==> src/rtl/cond_flag_unit_pkg.sv <==
// Shared definitions for the ARM-style condition/flag logic.
// Condition codes and NZCV bit positions used by EX and branch units.
package cond_flag_unit_pkg;

  typedef enum logic [3:0] {
    COND_EQ = 4'b0000,
    COND_NE = 4'b0001,
    COND_CS = 4'b0010,
    COND_CC = 4'b0011,
    COND_MI = 4'b0100,
    COND_PL = 4'b0101,
    COND_VS = 4'b0110,
    COND_VC = 4'b0111,
    COND_HI = 4'b1000,
    COND_LS = 4'b1001,
    COND_GE = 4'b1010,
    COND_LT = 4'b1011,
    COND_GT = 4'b1100,
    COND_LE = 4'b1101,
    COND_AL = 4'b1110,
    COND_NV = 4'b1111
  } cond_e;

  localparam int unsigned FLAG_N = 3;
  localparam int unsigned FLAG_Z = 2;
  localparam int unsigned FLAG_C = 1;
  localparam int unsigned FLAG_V = 0;

endpackage

==> src/rtl/cond_flag_unit_cond_check.sv <==
// Combinational ARM condition evaluator.
// Shared by the EX condition path and the branch unit.
module cond_check
  import cond_flag_unit_pkg::*;
#(
  parameter bit NV_PASS = 1'b0
) (
  input  logic [3:0] cond,
  input  logic [3:0] nzcv,
  output logic       pass
);

  logic n, z, c, v;

  assign n = nzcv[FLAG_N];
  assign z = nzcv[FLAG_Z];
  assign c = nzcv[FLAG_C];
  assign v = nzcv[FLAG_V];

  always_comb begin
    pass = 1'b0;
    unique case (cond_e'(cond))
      COND_EQ: pass = z;
      COND_NE: pass = !z;
      COND_CS: pass = c;
      COND_CC: pass = !c;
      COND_MI: pass = n;
      COND_PL: pass = !n;
      COND_VS: pass = v;
      COND_VC: pass = !v;
      COND_HI: pass = c & !z;
      COND_LS: pass = !c | z;
      COND_GE: pass = (n == v);
      COND_LT: pass = (n != v);
      COND_GT: pass = !z & (n == v);
      COND_LE: pass = z | (n != v);
      COND_AL: pass = 1'b1;
      COND_NV: pass = NV_PASS;
      default: pass = 1'b0;
    endcase
  end

endmodule

==> src/rtl/cond_flag_unit.sv <==
// ID->EX condition evaluation and NZCV flag register.
// ID sees EX flag results through a forwarding mux.
module cond_flag_unit
  import cond_flag_unit_pkg::*;
#(
  parameter logic [3:0] FLAGS_RST = 4'b0000,
  parameter bit         NV_PASS   = 1'b0
) (
  input  logic       clk,
  input  logic       rst_n,
  input  logic       id_valid,
  input  logic [3:0] id_cond,
  input  logic       stall,
  input  logic       flush,
  input  logic       ex_s_bit,
  input  logic [3:0] alu_flags,
  output logic       ex_valid,
  output logic       ex_cond_pass,
  output logic [3:0] flags_q,
  output logic       carry_in
);

  logic       valid_q, valid_d;
  logic       pass_q, pass_d;
  logic [3:0] flags_d;
  logic [3:0] eval_flags;
  logic       ex_sets;
  logic       id_pass;

  // EX result is not yet architectural; ID must see it anyway
  assign ex_sets    = valid_q & pass_q & ex_s_bit;
  assign eval_flags = ex_sets ? alu_flags : flags_q;

  cond_check #(
    .NV_PASS(NV_PASS)
  ) u_cond_check (
    .cond(id_cond),
    .nzcv(eval_flags),
    .pass(id_pass)
  );

  always_comb begin
    valid_d = valid_q;
    pass_d  = pass_q;
    if (flush) begin
      valid_d = 1'b0;
      pass_d  = 1'b0;
    end else if (!stall) begin
      valid_d = id_valid;
      pass_d  = id_valid & id_pass;
    end
  end

  // Flush kills only the transfer; the EX flag write still retires
  assign flags_d = (ex_sets & !stall) ? alu_flags : flags_q;

  always_ff @(posedge clk or negedge rst_n) begin
    if (!rst_n) begin
      valid_q <= 1'b0;
      pass_q  <= 1'b0;
      flags_q <= FLAGS_RST;
    end else begin
      valid_q <= valid_d;
      pass_q  <= pass_d;
      flags_q <= flags_d;
    end
  end

  assign ex_valid     = valid_q;
  assign ex_cond_pass = pass_q;
  assign carry_in     = flags_q[FLAG_C];

endmodule

==> config.mk <==
export PLATFORM = ihp-sg13g2
export DESIGN_NAME = cond_flag_unit
export DESIGN_NICKNAME = d
export VERILOG_FILES = /design/src/rtl/cond_flag_unit_pkg.sv /design/src/rtl/cond_flag_unit_cond_check.sv /design/src/rtl/cond_flag_unit.sv
export SDC_FILE = /design/constraint.sdc
export NUM_CORES = 1
export LEC_CHECK = 0
export ABC_AREA = 1
export BUFFER_PORTS_ARGS = -buffer_cell sg13g2_buf_2
export CORE_AREA = 18 18 81 84
export CTS_CLUSTER_DIAMETER = 60
export CTS_CLUSTER_SIZE = 4
export DETAILED_ROUTE_END_ITERATION = 7
export DIE_AREA = 0 0 99 102
export SYNTH_ARGS = -nofsm -noshare
export SYNTH_HDL_FRONTEND = slang
export SYNTH_SLANG_ARGS = --single-unit
==> constraint.sdc <==
create_clock -name clk -period 1.4 [get_ports clk]
set_clock_uncertainty 0.1 [all_clocks]
set_input_delay 0.28 -clock clk [delete_from_list [all_inputs] [get_ports clk]]
set_output_delay 0.28 -clock clk [all_outputs]
set_load 0.01 [all_outputs]
[Yosys cells after proc, flatten, opt, wreduce, memory -nomap -nowiden]
Cells that the tools add are included.
Operators by class
  bitwise logic cells: 8
  multiplexer cells: 6
  reductions and logical operators: 6
  equal/unequal tests: 18
Operators with widths (number)
  equality test 4 bit, second input constant: 8
  equality test 4 x 3 -> 1 bit, second input constant: 4
  one-hot mux 1 bit (16 select lines): 1
  equality test 4 x 2 -> 1 bit, second input constant: 2
  bitwise AND 1 bit: 6
  logical NOT 1 bit: 5
  equality test 4 x 1 -> 1 bit, second input constant: 1
  logical NOT 4 bit: 1
  2-to-1 mux 1 bit: 4
  2-to-1 mux 4 bit: 1
  inequality test 2 x 1 -> 1 bit, second input constant: 1
  OR 1 bit: 2
  equality test 1 bit: 1
  inequality test 1 bit: 1
Word-level totals
  input bits: 14
  output and inout port bits: 7
  logic and storage cells: 41
  register bits after elaboration: 6

[Logic depth before layout (Yosys ltp)]
Gate-level depths: netlist of run 1.
  word-level depth: 9
  gate-level depth with buffers: 13
  depth with buffers taken out: 13

[Cells and area by module]
Synthesis of run 1 repeated with hierarchy kept, for this count alone.
Second synthesis, totals
  cell total of the unflattened synthesis: 83
  area, all modules: 959.8 um2
Modules (own cells, without submodules)
  cond_flag_unit: sequential area each 293.9 um2, times used 1, cells an instance 44, area an instance 595.1 um2
  cond_check: sequential area each 0.0 um2, times used 1, cells an instance 39, area an instance 364.7 um2

[Least setup slack after synthesis of run 1]
OpenSTA, ideal clock, no wires.
  path kind: input to register
  start: input port ex_s_bit
  end: register pass_q, in the netlist ex_cond_pass
  setup time: 0.119 ns
  required time: 1.181 ns
  path slack: 0.178 ns
  buffers on the path: 0
  arrival: 1.003 ns
  cell stages on the path: 11
  cell sequence: nand3_1 > nand2b_1 > nand2_2 > nand2_2 > nand3_1 > a21oi_1 > nand2_1 > nor2b_1 > nand2_1 > nand2_1 > nand2_1
On the way
  word-level cells in the longest chain between the ends: 8
  elaborated cells on any way between the ends: 16
  those cells by class: 2 x eq/ne; 4 x mux; 6 x bitwise; 4 x reduce/logical
RTL lines
  start, declared: line cond_flag_unit.sv:15  | input logic ex_s_bit,
  bitwise AND 1 bit *: line cond_flag_unit.sv:31  | assign ex_sets = valid_q & pass_q & ex_s_bit;
  2-to-1 mux 4 bit *: line cond_flag_unit.sv:32  | assign eval_flags = ex_sets ? alu_flags : flags_q;
  inequality test 1 bit (tied with other cells): line cond_flag_unit_cond_check.sv:34, cond_flag_unit_cond_check.sv:36
  OR 1 bit (tied with other cells): line cond_flag_unit_cond_check.sv:36  | COND_LE: pass = z | (n != v);
  one-hot mux 1 bit (16 select lines) *: line cond_flag_unit_cond_check.sv:22  | unique case (cond_e'(cond))
  bitwise AND 1 bit *: line cond_flag_unit.sv:50  | pass_d = id_valid & id_pass;
  2-to-1 mux 1 bit *: line cond_flag_unit.sv:48  | end else if (!stall) begin
  2-to-1 mux 1 bit *: line cond_flag_unit.sv:45  | if (flush) begin
  end signal, assigned: line cond_flag_unit.sv:64  | pass_q <= pass_d;
  end, declared: line cond_flag_unit.sv:24  | logic pass_q, pass_d;
Every way passes the cells marked *; elsewhere a longest branch is shown, timed or not. The select of a mux whose other input is x is not followed.
A chain may end at the register's enable or synchronous reset.

[Worst setup path after layout of run 1]
Same ends and word-level chain as after synthesis.

==> results of run 1 <==
==> registers in the layout, summed over array words and instances (netlist names) <==
name / cells
ex_valid: 1
flags_q: 4
ex_cond_pass: 1
==> final cells by class <==
| cell class | count | area (sq um) | share of cell area |
|---|---|---|---|
| sequential | 6 | 298 | 0.247 |
| clock buffer | 3 | 27.2 | 0.0226 |
| inverter | 11 | 59.9 | 0.0497 |
| multi-input combinational | 67 | 586 | 0.486 |
| timing repair buffer | 27 | 234 | 0.194 |
==> where the power goes <==
| part | switching, W | internal (W) |
|---|---|---|
| Clock | 0.0000348 | 0.0000419 |
| Sequential | 0.00000594 | 0.000245 |
| Combinational | 0.0000495 | 0.0000453 |
| Total | 0.0000902 | 0.000332 |
==> logic make-up (layout without fill, tap and decap cells) <==
family,after synthesis,in the layout,share of synthesized area
muxes,1,1,0.0195
DFF,6,6,0.316
buffers and inverters,12,41,0.0723
and+or+nand+nor,60,60,0.533
AOI/OAI and AO/OA,6,6,0.0586
==> cell usage after synthesis <==
| cell type | n | share of area |
|---|---|---|
| mux2_1 | 1 | 0.020 |
| nor2b_2 | 1 | 0.014 |
| nand2_2 | 4 | 0.047 |
| nand3b_1 | 1 | 0.014 |
| nor2_1 | 3 | 0.023 |
| nor3_1 | 3 | 0.029 |
| nor2b_1 | 4 | 0.039 |
| nand3_1 | 10 | 0.098 |
| inv_1 | 11 | 0.064 |
| nand2_1 | 32 | 0.25 |
| dfrbpq_1 | 6 | 0.32 |
| buf_1 | 1 | 0.0078 |
| nand2b_1 | 2 | 0.020 |
| o21ai_1 | 3 | 0.029 |
| a21oi_1 | 3 | 0.029 |
==> how the worst max path moves through the flow <==
stage,to,cells after the start
after detailed placement,ex_cond_pass$_DFFE_PN0P_,13
final,ex_cond_pass$_DFFE_PN0P_,13
after floorplan,ex_cond_pass$_DFFE_PN0P_,11
after CTS,ex_cond_pass$_DFFE_PN0P_,12
after global routing,ex_cond_pass$_DFFE_PN0P_,12
after global placement,ex_cond_pass$_DFFE_PN0P_,13
==> per-stage QoR <==
stage / setup WS [ps] / hold slack [ps] / std cells / utilization
final: 135 / 224 / 114 / 0.300
after global routing: -45.5 / 226 / 114 / 0.300
after CTS: 108 / 224 / 109 / 0.286
after detailed placement: 8.63 / 212 / 106 / 0.279
after global placement: 19.5 / 209 / 106 / 0.279
after floorplan: 178 / 213 / 85 / -
==> routing by layer <==
layer | routed length (um) | share of wire
Metal5 | 0 | 0
Metal4 | 11 | 0.0054
Metal3 | 838 | 0.41
Metal2 | 1170 | 0.58
==> worst register-to-register path: cells and delay by family, from the launching register on <==
kind	cells	stage delay (ps)
and+or+nand+nor	10	630
DFF	1	190
AOI/OAI and AO/OA	1	100
buffers and inverters	1	120
==> timing repair <==
item / in CTS / in global routing
resized for setup: 0 / 8
setup buffers: 0 / 5
endpoints found under the setup margin: 0 / 1
==> run summary, run 1 <==
The run finished with clean final reports. After the last flow step, the layout net total stands at 130. The total inserted antenna cells is 0. The half-perimeter wire length after detailed placement came out at 1700 um. The boundary pin count came out at 21.

The mean area per synthesized cell is 10.9 sq um. Among cell families on the critical path, the largest total delay comes from simple AND/OR/NAND/NOR gates. The count of buffers from port buffering is 20.

After routing the design area is 1200 sq um. The worst-skew pair later-pin latency is 140 ps. The inserted tap cell count came out at 0. The largest driver fanout on the critical path is 4. Summing internal, switching and leakage power gives 0.000423 W. The critical path starts at ex_s_bit. The count of synthesis-stage warnings from yosys came out at 1. The number of CTS-inserted buffers is 3. The final antenna-violating net count is 0.

The number of antenna violations at the first check in global routing is 0. The pin count of the biggest net entering global routing is 8. The top cell types in the final layout, fill and taps aside, are 28 x nand2_1, 24 x buf_2, 11 x inv_1. The arrival time reported for the critical path endpoint is 1190 ps. Routability-driven placement finished with a final weighted congestion of 0.526. The number of filler instances in the final layout came out at 292.

The cell sitting at the root of the clock tree is a buf_2. The share of cells above drive strength 1 is 0.316. The height of the die is 102 um. In the synthesized netlist, the number of instances is 85.

In this run the static leakage power is 178 nW. The hold-critical path endpoint is ex_valid$_DFFE_PN0P_. The total global routing track utilization is 0.0289. After synthesis the netlist holds a flip-flop and latch count of 6. The Metal3 capacity usage during global routing came out at 0.0450. The count of unique library cells instantiated by Yosys is 15. For this run, global-route usage on Metal4 was measured as 0. The worst pin sits at a relative slew slack of 0.922. The area growth from synthesis to layout came out at 29.7%. The worst setup path is captured at a register. Hold repair after CTS inserted 0 buffers.

TritonCTS built the clock tree. The final count of negative-setup-slack endpoints is 0. The tool flagged a number of max-cap violations equal to 0. The reg-to-reg critical path startpoint is ex_cond_pass$_DFFE_PN0P_. The synthesized netlist occupies a cell area of 929 sq um.

For this run, the top clock speed supported by timing is 791 MHz. Counting I/O delays and the setup requirement, the final critical path takes 1260 ps. The largest individual stage delay along the critical path comes from the cell buf_2.

Setup repair after global routing could not meet its margin everywhere. The H-tree depth came out at 1. The total number of clock tree sinks came out at 6. The number of cells on the worst hold path is 3. The floorplan has 17 rows.

The placeable core region came out at 4010 sq um. The maximum count of clock buffers along a single path came out at 2. In this run the most used layer during global routing was Metal2. The number of nets in the synthesized netlist is 99. The total cell area at the placement stage is 1120 sq um. The detailed router's first-iteration violation count is 38. The total grt overflow came out at 0. For this run, global-route usage on Metal2 was measured as 0.0733.

Of the synthesized area, sequential elements account for 0.316. The routed layout has 557 vias. The number of max-fanout violations in the final report came to 0. The total power density per cell area is 351 nW/um^2. The hold violation total from the final report came to 0. The first global-routing pass estimated 3200 um of wire.

For this configuration, the core starts out at a cell density of 0.232. The most common cell after layout, fill and taps aside is nand2_1. The horizontal die dimension came out at 99 um. The worst register-to-register path has a setup slack of 140 ps. The number of buffers and inverters on the critical path came out at 2.

The worst supply voltage drop on vdd came out at 0.00284 V. The via density per instance is 4.89. The transition time at the pin with the least slew margin came out at 196 ps. The number of detailed-routing iterations run before antenna repair is 4. The worst register-to-register path ends at ex_cond_pass$_DFFE_PN0P_. The min-delay analysis places its worst path in the category in -> reg. The number of remaining DRC errors came out at 0. Walking the worst path, the cells encountered are buf_2 > nand3_1 > buf_2 > nand2_1 > nand2_2 > nand2_2 > nand3_1 > a21oi_1 > nand2_1 > nor2b_1 > nand2_1 > nand2_1 > nand2_1. The count of pins over their slew limit is 0. The category of the critical setup timing path is in -> reg.

The most numerous cell type found on the critical path is nand2_1. The clock-pin slew on the worst setup and hold paths came out at 40 ps. The via count of the first global-routing pass is 582.

The setup TNS is 0 ps. Dividing the final minimum period by the clock period gives 0.903. The area enclosed by the die boundary is 10100 sq um. The total routed wirelength came out at 2020 um. The startpoint identified for the worst hold timing path is stall.

The average wire length per cell after detail routing came out at 17.8 um. The worst setup path is launched from a primary input. The highest cell delay on the worst timing path is 120 ps. The required time of the worst setup path came out at 1330 ps. Measured in cells, the most critical reg-to-reg path has a length of 12.
(Power assumes the default switching activity.)
==> inputs of run 2 (changes only) <==
--- a/config.mk
+++ b/config.mk
@@ -12,6 +12,7 @@
 export CTS_CLUSTER_SIZE = 4
 export DETAILED_ROUTE_END_ITERATION = 7
 export DIE_AREA = 0 0 99 102
+export SETUP_SLACK_MARGIN = 0.3
 export SYNTH_ARGS = -nofsm -noshare
 export SYNTH_HDL_FRONTEND = slang
 export SYNTH_SLANG_ARGS = --single-unit
==> run 2 against run 1 <==
Effect of this change:
- die area stayed put
- clock-buffer cell count stayed put
- design area grew 8.6%
- hold slack got worse by 7.7 ps
- sequential power barely moved
- utilization is 2.6 points higher
- register-to-register slack better by 40 ps
==> run summary, run 2 (synthesis results as in run 1) <==
The most common cell after layout, fill and taps aside is buf_2 (was nand2_1). The footprint of the multi-input gates came to 639 sq um (was 586 sq um). The pin count of the biggest net entering global routing came out at 8 (unchanged). The required time of the worst setup path came to 1330 ps (about the same). The gate family responsible for the most delay along the worst path is simple AND/OR/NAND/NOR gates (unchanged). The total routed wirelength was 2120 um (was 2020 um).

The detailed router's first-iteration violation count came out at 52 (was 38). The effective utilization at floorplan is 0.232 (unchanged). The number of rows in the core area is 17 (unchanged).

The number of standard cells in the layout, taps in and fillers out is 113 (was 114). The area enclosed by the die boundary is 10100 sq um (unchanged). The total number of vias is 586 (was 557). The root buffer selected by CTS is buf_2 (unchanged). The net switching component of the power was 0.0000972 W (was 0.0000902 W). The number of antenna violations at the first check in global routing came out at 0 (unchanged). The final antenna-violating net count is 0 (unchanged).

The average wire length per cell after detail routing is 18.7 um (was 17.8 um). Ordered cell list for the critical path: buf_16 > buf_8 > nand2_2 > nor2b_2 > nand2_2 > nand2_2 > nand2_2 > nand3_1 > nand2_1 > nand2_2 > nand2_2 > nor2b_2 > nand2_2 > nand2_2 > nand2_2 (was buf_2 > nand3_1 > buf_2 > nand2_1 > nand2_2 > nand2_2 > nand3_1 > a21oi_1 > nand2_1 > nor2b_1 > nand2_1 > nand2_1 > nand2_1). The largest driver fanout on the critical path is 6 (was 4). The arrival time reported for the critical path endpoint is 1180 ps (was 1190 ps). The sequential standard cell area came out at 298 sq um (unchanged). The number of buffers and inverters on the critical path came out at 2 (unchanged). The total grt overflow was 0 (unchanged).

The total global routing track utilization came out at 0.0298 (was 0.0289). The CTS tree is built (unchanged). The worst min-delay path category was in -> reg (unchanged). The kind of launch point of the worst setup path is a primary input (unchanged).

The leakage power total came out at 174 nW (was 178 nW). The portion of total power attributed to combinational logic came out at 0.244 (was 0.224). The flip-flop count of the largest register, all copies and words added is 4 (unchanged). The clock power share is 0.182 (about the same). Setup repair after global routing missed its margin: true (unchanged). The final count of negative-setup-slack endpoints came out at 0 (unchanged).

The area growth from synthesis to layout is 40.8% (was 29.7%). The half-perimeter wire length after detailed placement came to 1750 um (was 1700 um). The number of CTS-inserted buffers came to 3 (unchanged). The hold buffer count at cts is 0 (unchanged). The total power density per cell area is 335 nW/um^2 (was 351 nW/um^2). The number of detailed-routing iterations run before antenna repair came out at 4 (unchanged).

The dominant cell type by count on the critical path was nand2_2 (was nand2_1). The worst supply voltage drop on vdd is 0.00781 V (was 0.00284 V). The routability-driven placement congestion ratio is 0.524 (was 0.526). The count of buffers from port buffering is 20 (unchanged).

Run status: completed (unchanged). The H-tree depth came to 1 (unchanged). The number of instances in the placed design came out at 107 (was 106). The worst relative slew slack is 0.936 (was 0.922). The share of cells above drive strength 1 is 0.442 (was 0.316). The portion of total power attributed to sequential cells is 0.573 (was 0.594). The total inserted antenna cells came to 0 (unchanged).

The worst-path cell with the longest stage delay is nor2b_2 (was buf_2). The height of the die was 102 um (unchanged). The total number of clock tree sinks came out at 6 (unchanged). The inserted tap cell count came out at 0 (unchanged). The internal power contribution is 0.000341 W (was 0.000332 W). The transition time at the pin with the least slew margin is 160 ps (was 196 ps). The horizontal die dimension is 99 um (unchanged). The via count of the first global-routing pass is 596 (was 582).

The boundary pin count came out at 21 (unchanged). The number of nets in the layout came to 129 (was 130). The number of max-fanout violations in the final report came to 0 (unchanged).

The highest cell delay on the worst timing path was 140 ps (was 120 ps). The minimum clock period came to 1250 ps (was 1260 ps). The endpoint type of the worst setup path is a register (unchanged). The category of the critical setup timing path was in -> reg (unchanged). The first-pass GRT wire length came out at 3330 um (was 3200 um). The placeable core region was 4010 sq um (unchanged). The count of pins over their slew limit is 0 (unchanged). The number of filler instances in the final layout is 283 (was 292). The peak clock frequency supported by timing is 802 MHz (was 791 MHz). The post-route clock period utilization is 0.891 (was 0.903). The number of remaining DRC errors came out at 0 (unchanged).

The via density per instance is 5.19 (was 4.89). Commonest cells after routing, fill and taps aside: 22 x buf_2, 18 x nand2_2, 18 x nand2_1 (was 28 x nand2_1, 24 x buf_2, 11 x inv_1). The register bank with the most flops is flags_q (unchanged). The max-capacitance violation count is 0 (unchanged). The worst-skew pair later-pin latency came out at 140 ps (about the same). The maximum count of clock buffers along a single path came out at 2 (unchanged).

The minimum hold slack is 217 ps (was 224 ps). The switching part of the total is 0.222 (was 0.213). The clock-pin slew on the worst setup and hold paths was 40 ps (about the same). The hold violation total from the final report was 0 (unchanged).
## run 2: cell count changes in the layout (fill, tap and decap cells not counted), sizes merged
| cell | change |
|---|---|
| buf | -1 |
## run 2: metal layers
metal | routed length (um) | track usage | up-vias
Metal5 | 0 | 0 | -
Metal2 | 1180 | 0.0748 | 253
Metal4 | 48 | 0 | 0
Metal3 | 891 | 0.0472 | 6
Metal1 | - | - | 327
## run 2: layout make-up
class,count,share of cell area
Sequential cell,6,0.227
Multi-Input combinational cell,67,0.488
Timing Repair Buffer,26,0.218
Inverter,11,0.0458
Clock buffer,3,0.0208
## run 2: worst reg2reg max path: cells and delay by family (launching register included)
kind / cells / stage delay [ps]
flip-flops: 1 / 210
AND/OR/NAND/NOR: 13 / 830
## run 2: worst paths after layout
kind | endpoint | from | cells after the start | slack, ps
min in group asynchronous | ex_valid$_DFFE_PN0P_ | rst_n | 1 | 260
worst max-delay path | ex_cond_pass$_DFFE_PN0P_ | ex_s_bit | 15 | 150
worst min-delay path | ex_valid$_DFFE_PN0P_ | id_valid | 3 | 220
max in group asynchronous | flags_q[1]$_DFFE_PN0P_ | rst_n | 1 | 910
worst min register to register | ex_valid$_DFFE_PN0P_ | ex_valid$_DFFE_PN0P_ | 2 | 220
worst max register to register | ex_cond_pass$_DFFE_PN0P_ | ex_cond_pass$_DFFE_PN0P_ | 13 | 180
## run 2: repair_timing
item | in CTS | in global routing
gates resized for setup | 3 | 20
setup endpoints to repair | 1 | 5
endpoints found under the hold margin | 0 | 0
setup buffers | 1 | 2
pin swaps | 0 | 4
## run 2: power groups by stage
stage	clock network [W]	logic, W	registers, W
3_3_place_gp	0	0.0000887	0.000252
4_1_cts	0.0000803	0.0000915	0.000251
6_report	0.0000798	0.000107	0.000251
5_1_grt	0.0000871	0.000120	0.000252
3_5_place_dp	0	0.0000904	0.000253
2_1_floorplan	0	0.0000503	0.000254
## run 2: stage by stage
stage	TNS [ps]	setup slack, ps	cell area [sq um]	utilization	total power [W]
2_1_floorplan	0	185	933	-	0.000305
3_3_place_gp	0	13.0	1140	0.283	0.000341
3_5_place_dp	-4.85	-4.85	1140	0.283	0.000343
4_1_cts	0	150	1180	0.294	0.000423
5_1_grt	0	58.4	1310	0.326	0.000460
6_report	0	153	1310	0.326	0.000438
